--- config.mk ---
export PLATFORM = asap7
export DESIGN_NAME = gcd_unit
export DESIGN_NICKNAME = d
export VERILOG_FILES = /design/src/rtl/gcd_unit_pkg.sv /design/src/rtl/gcd_unit_data_path.sv /design/src/rtl/gcd_unit.sv
export SDC_FILE = /design/constraint.sdc
export NUM_CORES = 1
export LEC_CHECK = 0
export ABC_AREA = 0
export BUFFER_PORTS_ARGS = -buffer_cell BUFx2_ASAP7_75t_R
export CAP_MARGIN = 10
export CORE_ASPECT_RATIO = 1.1
export CORE_UTILIZATION = 54
export CORNER = BC
export CTS_BUF_LIST = BUFx16f_ASAP7_75t_R
export CTS_CLUSTER_SIZE = 10
export DETAILED_ROUTE_END_ITERATION = 10
export PLACE_DENSITY = 0.77
export SYNTH_ARGS = -nofsm -noshare
export SYNTH_HDL_FRONTEND = slang
export SYNTH_SLANG_ARGS = --single-unit
export TNS_END_PERCENT = 30
--- constraint.sdc ---
# times in ps, capacitances in fF
create_clock -name clk -period 380 [get_ports clk]
set_input_delay 57 -clock clk [delete_from_list [all_inputs] [get_ports clk]]
set_output_delay 57 -clock clk [all_outputs]
set_load 2 [all_outputs]
--- src/rtl/gcd_unit_pkg.sv ---
`default_nettype none
// gcd_unit_pkg -- shared FSM encoding and width default for the GCD unit.
// Rev 1.0
package gcd_unit_pkg;

  localparam int unsigned GCD_WIDTH = 8;

  typedef enum logic [2:0] {
    S_IDLE    = 3'd0,
    S_LOAD_A  = 3'd1,
    S_LOAD_B  = 3'd2,
    S_COMPUTE = 3'd3,
    S_DONE    = 3'd4
  } gcd_state_e;

  typedef struct packed {
    logic lt;
    logic gt;
    logic eq;
    logic a_zero;
    logic b_zero;
  } dp_flags_t;

endpackage
`default_nettype wire

--- src/rtl/gcd_unit_data_path.sv ---
`default_nettype none
// data_path -- A/B operand registers, shared subtractor, comparator and zero flags.
// Rev 1.0
module data_path
  import gcd_unit_pkg::*;
#(
  parameter int unsigned WIDTH = GCD_WIDTH
) (
  input  logic             clk,
  input  logic             rst,
  input  logic [WIDTH-1:0] data_in_i,
  input  logic             ldA_i,
  input  logic             ldB_i,
  input  logic             sel1_i,
  input  logic             sel2_i,
  input  logic             selIn_i,
  output logic [WIDTH-1:0] a_o,
  output logic [WIDTH-1:0] b_o,
  output dp_flags_t        flags_o
);

  logic [WIDTH-1:0] a_q, a_d;
  logic [WIDTH-1:0] b_q, b_d;
  logic [WIDTH-1:0] w_minuend;
  logic [WIDTH-1:0] w_subtrahend;
  logic [WIDTH-1:0] w_diff;
  logic [WIDTH-1:0] w_load_val;

  // sel1=1/sel2=1 forms B-A, which also yields B when A is zero (the A<=B case).
  always_comb begin
    w_minuend    = sel1_i ? b_q : a_q;
    w_subtrahend = sel2_i ? a_q : b_q;
    w_diff       = w_minuend - w_subtrahend;
    w_load_val   = selIn_i ? data_in_i : w_diff;
    a_d          = ldA_i ? w_load_val : a_q;
    b_d          = ldB_i ? w_load_val : b_q;
  end

  always_ff @(posedge clk or posedge rst) begin
    if (rst) begin
      a_q <= '0;
      b_q <= '0;
    end else begin
      a_q <= a_d;
      b_q <= b_d;
    end
  end

  always_comb begin
    flags_o.lt     = (a_q < b_q);
    flags_o.gt     = (a_q > b_q);
    flags_o.eq     = (a_q == b_q);
    flags_o.a_zero = (a_q == '0);
    flags_o.b_zero = (b_q == '0);
  end

  assign a_o = a_q;
  assign b_o = b_q;

endmodule
`default_nettype wire

--- src/rtl/gcd_unit.sv ---
`default_nettype none
// gcd_unit -- subtractive GCD: serial operand load, one subtract per cycle, Moore done flag.
// Rev 1.0
module gcd_unit
  import gcd_unit_pkg::*;
#(
  parameter int unsigned WIDTH = GCD_WIDTH
) (
  input  logic             clk,
  input  logic             rst,
  input  logic             start,
  input  logic [WIDTH-1:0] data_in,
  output logic             done,
  output logic [WIDTH-1:0] gcd_out,
  output logic [WIDTH-1:0] a_out,
  output logic [WIDTH-1:0] b_out
);

  gcd_state_e state_q;
  logic       done_q;
  dp_flags_t  w_flags;
  logic       w_ldA, w_ldB, w_sel1, w_sel2, w_selIn;
  logic       w_finish;

  data_path #(
    .WIDTH (WIDTH)
  ) u_data_path (
    .clk       (clk),
    .rst       (rst),
    .data_in_i (data_in),
    .ldA_i     (w_ldA),
    .ldB_i     (w_ldB),
    .sel1_i    (w_sel1),
    .sel2_i    (w_sel2),
    .selIn_i   (w_selIn),
    .a_o       (a_out),
    .b_o       (b_out),
    .flags_o   (w_flags)
  );

  assign w_finish = w_flags.b_zero | w_flags.a_zero | w_flags.eq;

  always_comb begin
    w_ldA   = 1'b0;
    w_ldB   = 1'b0;
    w_sel1  = 1'b0;
    w_sel2  = 1'b0;
    w_selIn = 1'b0;
    unique case (state_q)
      S_LOAD_A: begin
        w_ldA   = 1'b1;
        w_selIn = 1'b1;
      end
      S_LOAD_B: begin
        w_ldB   = 1'b1;
        w_selIn = 1'b1;
      end
      S_COMPUTE: begin
        if (w_flags.b_zero) begin
          w_ldA = 1'b0;
        end else if (w_flags.a_zero) begin
          w_ldA  = 1'b1;
          w_sel1 = 1'b1;
          w_sel2 = 1'b1;
        end else if (w_flags.gt) begin
          w_ldA = 1'b1;
        end else if (w_flags.lt) begin
          w_ldB  = 1'b1;
          w_sel1 = 1'b1;
          w_sel2 = 1'b1;
        end
      end
      default: begin
        w_ldA = 1'b0;
      end
    endcase
  end

  // done is registered alongside the state so it rises on the same edge that enters DONE.
  always_ff @(posedge clk or posedge rst) begin
    if (rst) begin
      state_q <= S_IDLE;
      done_q  <= 1'b0;
    end else begin
      unique case (state_q)
        S_IDLE: begin
          done_q <= 1'b0;
          if (start) state_q <= S_LOAD_A;
        end
        S_LOAD_A: begin
          done_q  <= 1'b0;
          state_q <= S_LOAD_B;
        end
        S_LOAD_B: begin
          done_q  <= 1'b0;
          state_q <= S_COMPUTE;
        end
        S_COMPUTE: begin
          if (w_finish) begin
            state_q <= S_DONE;
            done_q  <= 1'b1;
          end else begin
            done_q  <= 1'b0;
          end
        end
        S_DONE: begin
          if (!start) begin
            state_q <= S_IDLE;
            done_q  <= 1'b0;
          end else begin
            done_q  <= 1'b1;
          end
        end
        default: begin
          state_q <= S_IDLE;
          done_q  <= 1'b0;
        end
      endcase
    end
  end

  assign done    = done_q;
  assign gcd_out = a_out;

endmodule
`default_nettype wire

==> results.py, run 1 <==
metrics = {
    "setup_path": {
        "worstPathRequired_ps": 404,
        "path_delay_family": "compound AO/OA/AOI/OAI gates",
        "crit_arrival_ps": 339,
        "critPathKind": "register to register",
        "slowest_delay_ps": 66,
        "crit_chain": "XNOR2x1 > AND3x4 > AND2x4 > AOI211x1 > BUFx3 > AND4x1 > OR4x1 > AO221x1 > AO32x1 > OA21x2",
        "cp_slowest_cell": "DFFASRHQNx1",
        "rrSetupSlack_ps": 66,
        "end_kind": "register",
        "worst-path-max-fanout": 10,
        "startpoint_type": "register",
        "critPathBufInv": 1,
    },
    "clocking": {
        "clk_path_buf_depth": 2,
        "postCtsResizedCells": 0,
        "clkSinkCount": 20,
        "numCtsBuffers": 3,
        "clk_latency_ps": 29,
        "root_buffer": "BUFx16f",
        "cts_tree": "built",
        "post_cts.repair.setup_buffers": 0,
        "cts_max_level": 1,
        "path_clk_slew_ps": 10,
        "cts_hold_buf": 0,
    },
    "placed_design": {
        "port_buffers": 35,
        "gp_congestion": 0.528,
        "dpl_cell_area_sq_um": 34.5,
        "dp_hpwl_um": 534,
    },
    "synthesis": {
        "yosysWarnings": 1,
        "yosysTopAreaCell": "DFFASRHQNx1",
        "synth-seq-cells": 20,
        "netlist_top_cells_area": "DFFASRHQNx1, OA21x2, AO21x1",
        "synthDominantCellAreaShare": 0.240,
        "syn_area_sq_um": 31.6,
        "yosysUniqueCellTypes": 42,
        "synthCells": 250,
        "synthArstFlopShare": 1.00,
        "ys_seq_area_frac": 0.240,
        "synth_area_per_cell_sq_um": 0.126,
        "synthFlopType": "DFFASRHQNx1",
    },
    "sta": {
        "finClkSkew_ps": 1.60,
        "whs_ps": 53.0,
        "fmax_ghz": 3.18,
        "finalHoldViolations": 0,
        "setup_viol": 0,
        "setup_tns_ps": 0,
        "slew_viol_final": 0,
        "maxSlewHeadroom": 0.609,
        "worst_slew_pin_slew_ps": 125,
        "finalCritPeriodShare": 0.828,
        "min_period_ps": 314,
        "rsz0062_at_grt": "no",
    },
    "layout": {
        "final_common_cell": "BUFx2",
        "mostFrequentLayoutCells": "BUFx2, AO21x1, OA21x2, DFFASRHQNx1, TIEHIx1",
        "finalNetCount": 298,
        "fillerInstances": 343,
        "drive_gt1_frac": 0.416,
        "diodes": 0,
        "final_area_sq_um": 35.5,
        "area_delta_synth_final_pct": 12.6,
    },
    "grt": {
        "grt_pass1_wl_mm": 1.13,
        "grt-ovfl-total": 0,
        "grt_pass1_vias": 2330,
        "grt_usage": 0.0933,
        "grt_max_degree": 21,
    },
    "run": {
        "drv_cap": 0,
    },
    "floorplanning": {
        "core-area_sq_um": 56.7,
        "io_pins": 36,
        "die_area_sq_um": 93.0,
        "die_x_um": 9.29,
        "fp.dieH_um": 10.0,
        "rows": 29,
        "initial_core_util": 0.557,
    },
    "routing": {
        "first_pass_iters": 2,
        "route.detailed.drc": 0,
        "wl_per_cell_um": 2.04,
        "wl_m4_um": 85,
        "m2Wirelength_um": 255,
        "viasPerCell": 7.36,
        "m3WireLength_um": 341,
        "dr.first_iter.drc_count": 52,
        "antenna_left": 0,
        "via_count": 2532,
        "drt-total-wl_um": 702,
    },
    "status": {
        "status": "complete, no violations",
    },
    "hold_path": {
        "hold_class": "primary input to register",
    },
}
-- final cells by class --
class	count	area, sq um	share of cell area
tie cells	20	0.875	0.0246
repair buffers	37	2.73	0.0768
well taps	58	1.69	0.0476
flip-flops and latches	20	7.58	0.213
multi-input cells	178	20.3	0.572
inverters	27	1.30	0.0365
clock buffers	3	0.962	0.0271
clock inverters	1	0.0583	0.00164
-- stage by stage --
stage               std cells   util  worst slack [ps]
floorplan                 269      -              91.7
global placement          340  0.609              72.3
detailed placement        340  0.609              69.8
CTS                       344  0.627              66.7
global route              344  0.627              57.3
finish                    344  0.627              65.5
-- cells by family after synthesis --
family          count (synthesis)  synth area share
compound gates                 87             0.327
xor+xnor                       13            0.0679
fa+ha+maj                       5            0.0208
buf+inv                        51             0.114
flops                          20             0.240
other cells                     1           0.00139
simple gates                   73             0.228
-- worst paths after layout --
path | start | end | cells after the start
worst min register to register | u_data_path.b_o[2] | u_data_path.b_o[2] | 1
worst max register to register | u_data_path.b_o[5] | u_data_path.a_o[7] | 10
worst min-delay path | start | done | 4
min in group asynchronous | rst | state_q[2] | 2
worst max-delay path | u_data_path.b_o[5] | u_data_path.a_o[7] | 10
max in group asynchronous | rst | u_data_path.a_o[7] | 2
-- tightest hold or removal path, stage by stage --
cell     delay [ps]
BUFx2            11
INVx1             5
OR4x1            14
OAI21x1           6
-- flip-flops by register name, indices dropped and copies added (netlist names) --
signal	cells
u_data_path.a_o	8
u_data_path.b_o	8
state_q	3
done	1
-- synthesized netlist by cell type (all sizes together) (2+ instances only) --
| library cell | number |
|---|---|
| OA22 | 2 |
| XOR2 | 4 |
| OR4 | 9 |
| NOR2 | 2 |
| NAND2 | 20 |
| OR2 | 2 |
| OR3 | 5 |
| OA211 | 6 |
| AO31 | 2 |
| AOI21 | 5 |
| OAI21 | 6 |
| XNOR2 | 9 |
| AO21 | 25 |
| AND3 | 11 |
| AND2 | 12 |
| INV | 27 |
| OR5 | 4 |
| AND4 | 3 |
| AO32 | 3 |
| AO22 | 3 |
| OA31 | 2 |
| OA21 | 23 |
| DFFASRHQN | 20 |
| OAI22 | 3 |
| MAJ | 5 |
| AO211 | 4 |
| BUF | 24 |
| NAND3 | 2 |
| AOI211 | 2 |
| AND5 | 2 |
-- per-layer routing --
layer  global-route usage  share of wire  vias to the layer above
M3                  0.193           0.49                      191
M5                 0.0207          0.028                        0
M2                  0.214           0.36                     1393
M7                      0              0                        -
M4                 0.0244           0.12                       21
M1                      -              -                      927
M6                      0              0                        0
Power of run 1 is left out: the tool's default activity adds up to more than one toggle a clock period on the data nets, which glitch-free logic cannot reach.
==> run 2: changes to the inputs <==
--- a/config.mk
+++ b/config.mk
@@ -9,12 +9,12 @@
 export BUFFER_PORTS_ARGS = -buffer_cell BUFx2_ASAP7_75t_R
 export CAP_MARGIN = 10
 export CORE_ASPECT_RATIO = 1.1
-export CORE_UTILIZATION = 54
+export CORE_UTILIZATION = 53
 export CORNER = BC
 export CTS_BUF_LIST = BUFx16f_ASAP7_75t_R
 export CTS_CLUSTER_SIZE = 10
 export DETAILED_ROUTE_END_ITERATION = 10
-export PLACE_DENSITY = 0.77
+export PLACE_DENSITY = 0.79
 export SYNTH_ARGS = -nofsm -noshare
 export SYNTH_HDL_FRONTEND = slang
 export SYNTH_SLANG_ARGS = --single-unit
==> constraint.sdc (replaced) <==
# times in ps, capacitances in fF
create_clock -name clk -period 285 [get_ports clk]
set_input_delay 42.75 -clock clk [delete_from_list [all_inputs] [get_ports clk]]
set_output_delay 42.75 -clock clk [all_outputs]
set_load 2 [all_outputs]
==> run 2 against run 1 <==
Highest routed layer unchanged. Core utilization rose by 5.3 points. Global-route usage rose by 0.49 points. Cell count rose by 10%. Die area rose by 1.5%.
==> results.py, run 2 (synthesized netlist as in run 1, its figures left out) <==
metrics = {
    "clocking": {
        "clk_path_buf_depth": 2,
        "cts_tree": "built",
        "path_clk_slew_ps": 9,
        "numCtsBuffers": 3,
        "cts_max_level": 1,
        "clk_latency_ps": 29,
        "clkSinkCount": 20,
        "root_buffer": "BUFx16f",
        "cts_hold_buf": 0,
    },
    "routing": {
        "wl_m4_um": 101,
        "m2Wirelength_um": 249,
        "wl_per_cell_um": 1.94,
        "via_count": 2664,
        "m3WireLength_um": 361,
        "drt-total-wl_um": 734,
        "viasPerCell": 7.03,
        "antenna_left": 0,
        "first_pass_iters": 4,
        "dr.first_iter.drc_count": 53,
        "route.detailed.drc": 0,
    },
    "layout": {
        "finalNetCount": 333,
        "diodes": 0,
        "mostFrequentLayoutCells": "BUFx2, BUFx3, AO21x1, OA21x2",
        "area_delta_synth_final_pct": 23.0,
        "drive_gt1_frac": 0.492,
    },
    "grt": {
        "grt_usage": 0.0982,
        "grt-ovfl-total": 0,
        "grt_pass1_wl_mm": 1.18,
        "grt_pass1_vias": 2477,
        "grt_max_degree": 21,
    },
    "sta": {
        "min_period_ps": 283,
        "setup_ws_ps": 2.30,
        "finClkSkew_ps": 1.44,
        "maxSlewHeadroom": 0.597,
        "rsz0062_at_grt": "yes",
        "fmax_ghz": 3.54,
        "finalCritPeriodShare": 0.992,
        "slew_viol_final": 0,
        "setup_viol": 0,
        "worst_slew_pin_slew_ps": 129,
        "finalHoldViolations": 0,
        "setup_tns_ps": 0,
    },
    "floorplanning": {
        "die_x_um": 9.36,
        "core-area_sq_um": 57.1,
        "initial_core_util": 0.553,
        "die_area_sq_um": 94.4,
        "io_pins": 36,
        "fp.dieH_um": 10.1,
        "rows": 29,
    },
    "setup_path": {
        "critPathKind": "register to register",
        "worst-path-max-fanout": 7,
        "reg2regPathDepth": 10,
        "worstPathRequired_ps": 300,
        "end_kind": "register",
        "timing.rr.start": "u_data_path.a_o[2]",
        "rrSetupSlack_ps": 2,
        "crit_arrival_ps": 298,
        "startpoint_type": "register",
        "reg2reg_to": "u_data_path.a_o[5]",
    },
    "hold_path": {
        "hold_class": "primary input to register",
        "hold_depth": 4,
        "min_to": "done",
        "hold_path.startpoint": "start",
    },
    "status": {
        "status": "complete, no violations",
    },
    "placed_design": {
        "dp_hpwl_um": 565,
        "dp_worst_setup_slack_ps": 3.94,
        "port_buffers": 35,
        "gp_congestion": 0.559,
    },
    "run": {
        "drv_cap": 0,
    },
}
-- run 2: timing repair --
item	4_1_cts	5_1_grt
setup endpoints to repair	0	9
resized for setup	0	4
setup buffers	0	2
-- run 2: cell type report --
class,count,area [sq um]
tap,58,1.69
timing repair buffer,72,5.90
clock buffer,3,0.962
sequential,20,7.58
tie,20,0.875
multi-input combinational,178,20.4
clock inverter,1,0.0583
fill,310,18.3
inverter,27,1.31
-- run 2: how the worst max path moves through the flow --
stage / to / start / slack (ps)
global route: u_data_path.a_o[5] / u_data_path.a_o[2] / -5
detailed placement: u_data_path.a_o[5] / u_data_path.a_o[2] / 4
CTS: u_data_path.b_o[6] / u_data_path.b_o[3] / 3
finish: u_data_path.a_o[5] / u_data_path.a_o[2] / 2
floorplan: u_data_path.b_o[6] / u_data_path.b_o[6] / -3
global placement: u_data_path.b_o[6] / u_data_path.a_o[3] / 8
-- run 2: critical path, stage by stage, from the launching register on --
cell and delay (ps):
DFFASRHQNx1 53, XNOR2x1 22, AND2x2 18, AO32x1 22, AOI211x1 29, BUFx3 28, AO22x2 21, OA21x2 21
AOI211x1 16, OR5x1 17, AND3x2 20
-- run 2: metrics by stage --
step | util | area, sq um | cells | hold slack, ps
after detailed placement | 0.657 | 37.5 | 373 | 62.8
after CTS | 0.675 | 38.5 | 377 | 40.2
after global placement | 0.657 | 37.5 | 373 | 62.0
final | 0.680 | 38.8 | 379 | 40.6
after floorplan | - | 32.4 | 269 | 49.4
after global routing | 0.680 | 38.8 | 379 | 40.3
-- run 2: metal layers --
layer / track usage / vias up / part of all wire
M6: 0 / 0 / 0
M3: 0.208 / 215 / 0.49
M7: 0 / - / 0
M2: 0.219 / 1425 / 0.34
M1: - / 998 / -
M5: 0.0221 / 0 / 0.029
M4: 0.0256 / 26 / 0.14
Power of run 2 is left out for the same reason.
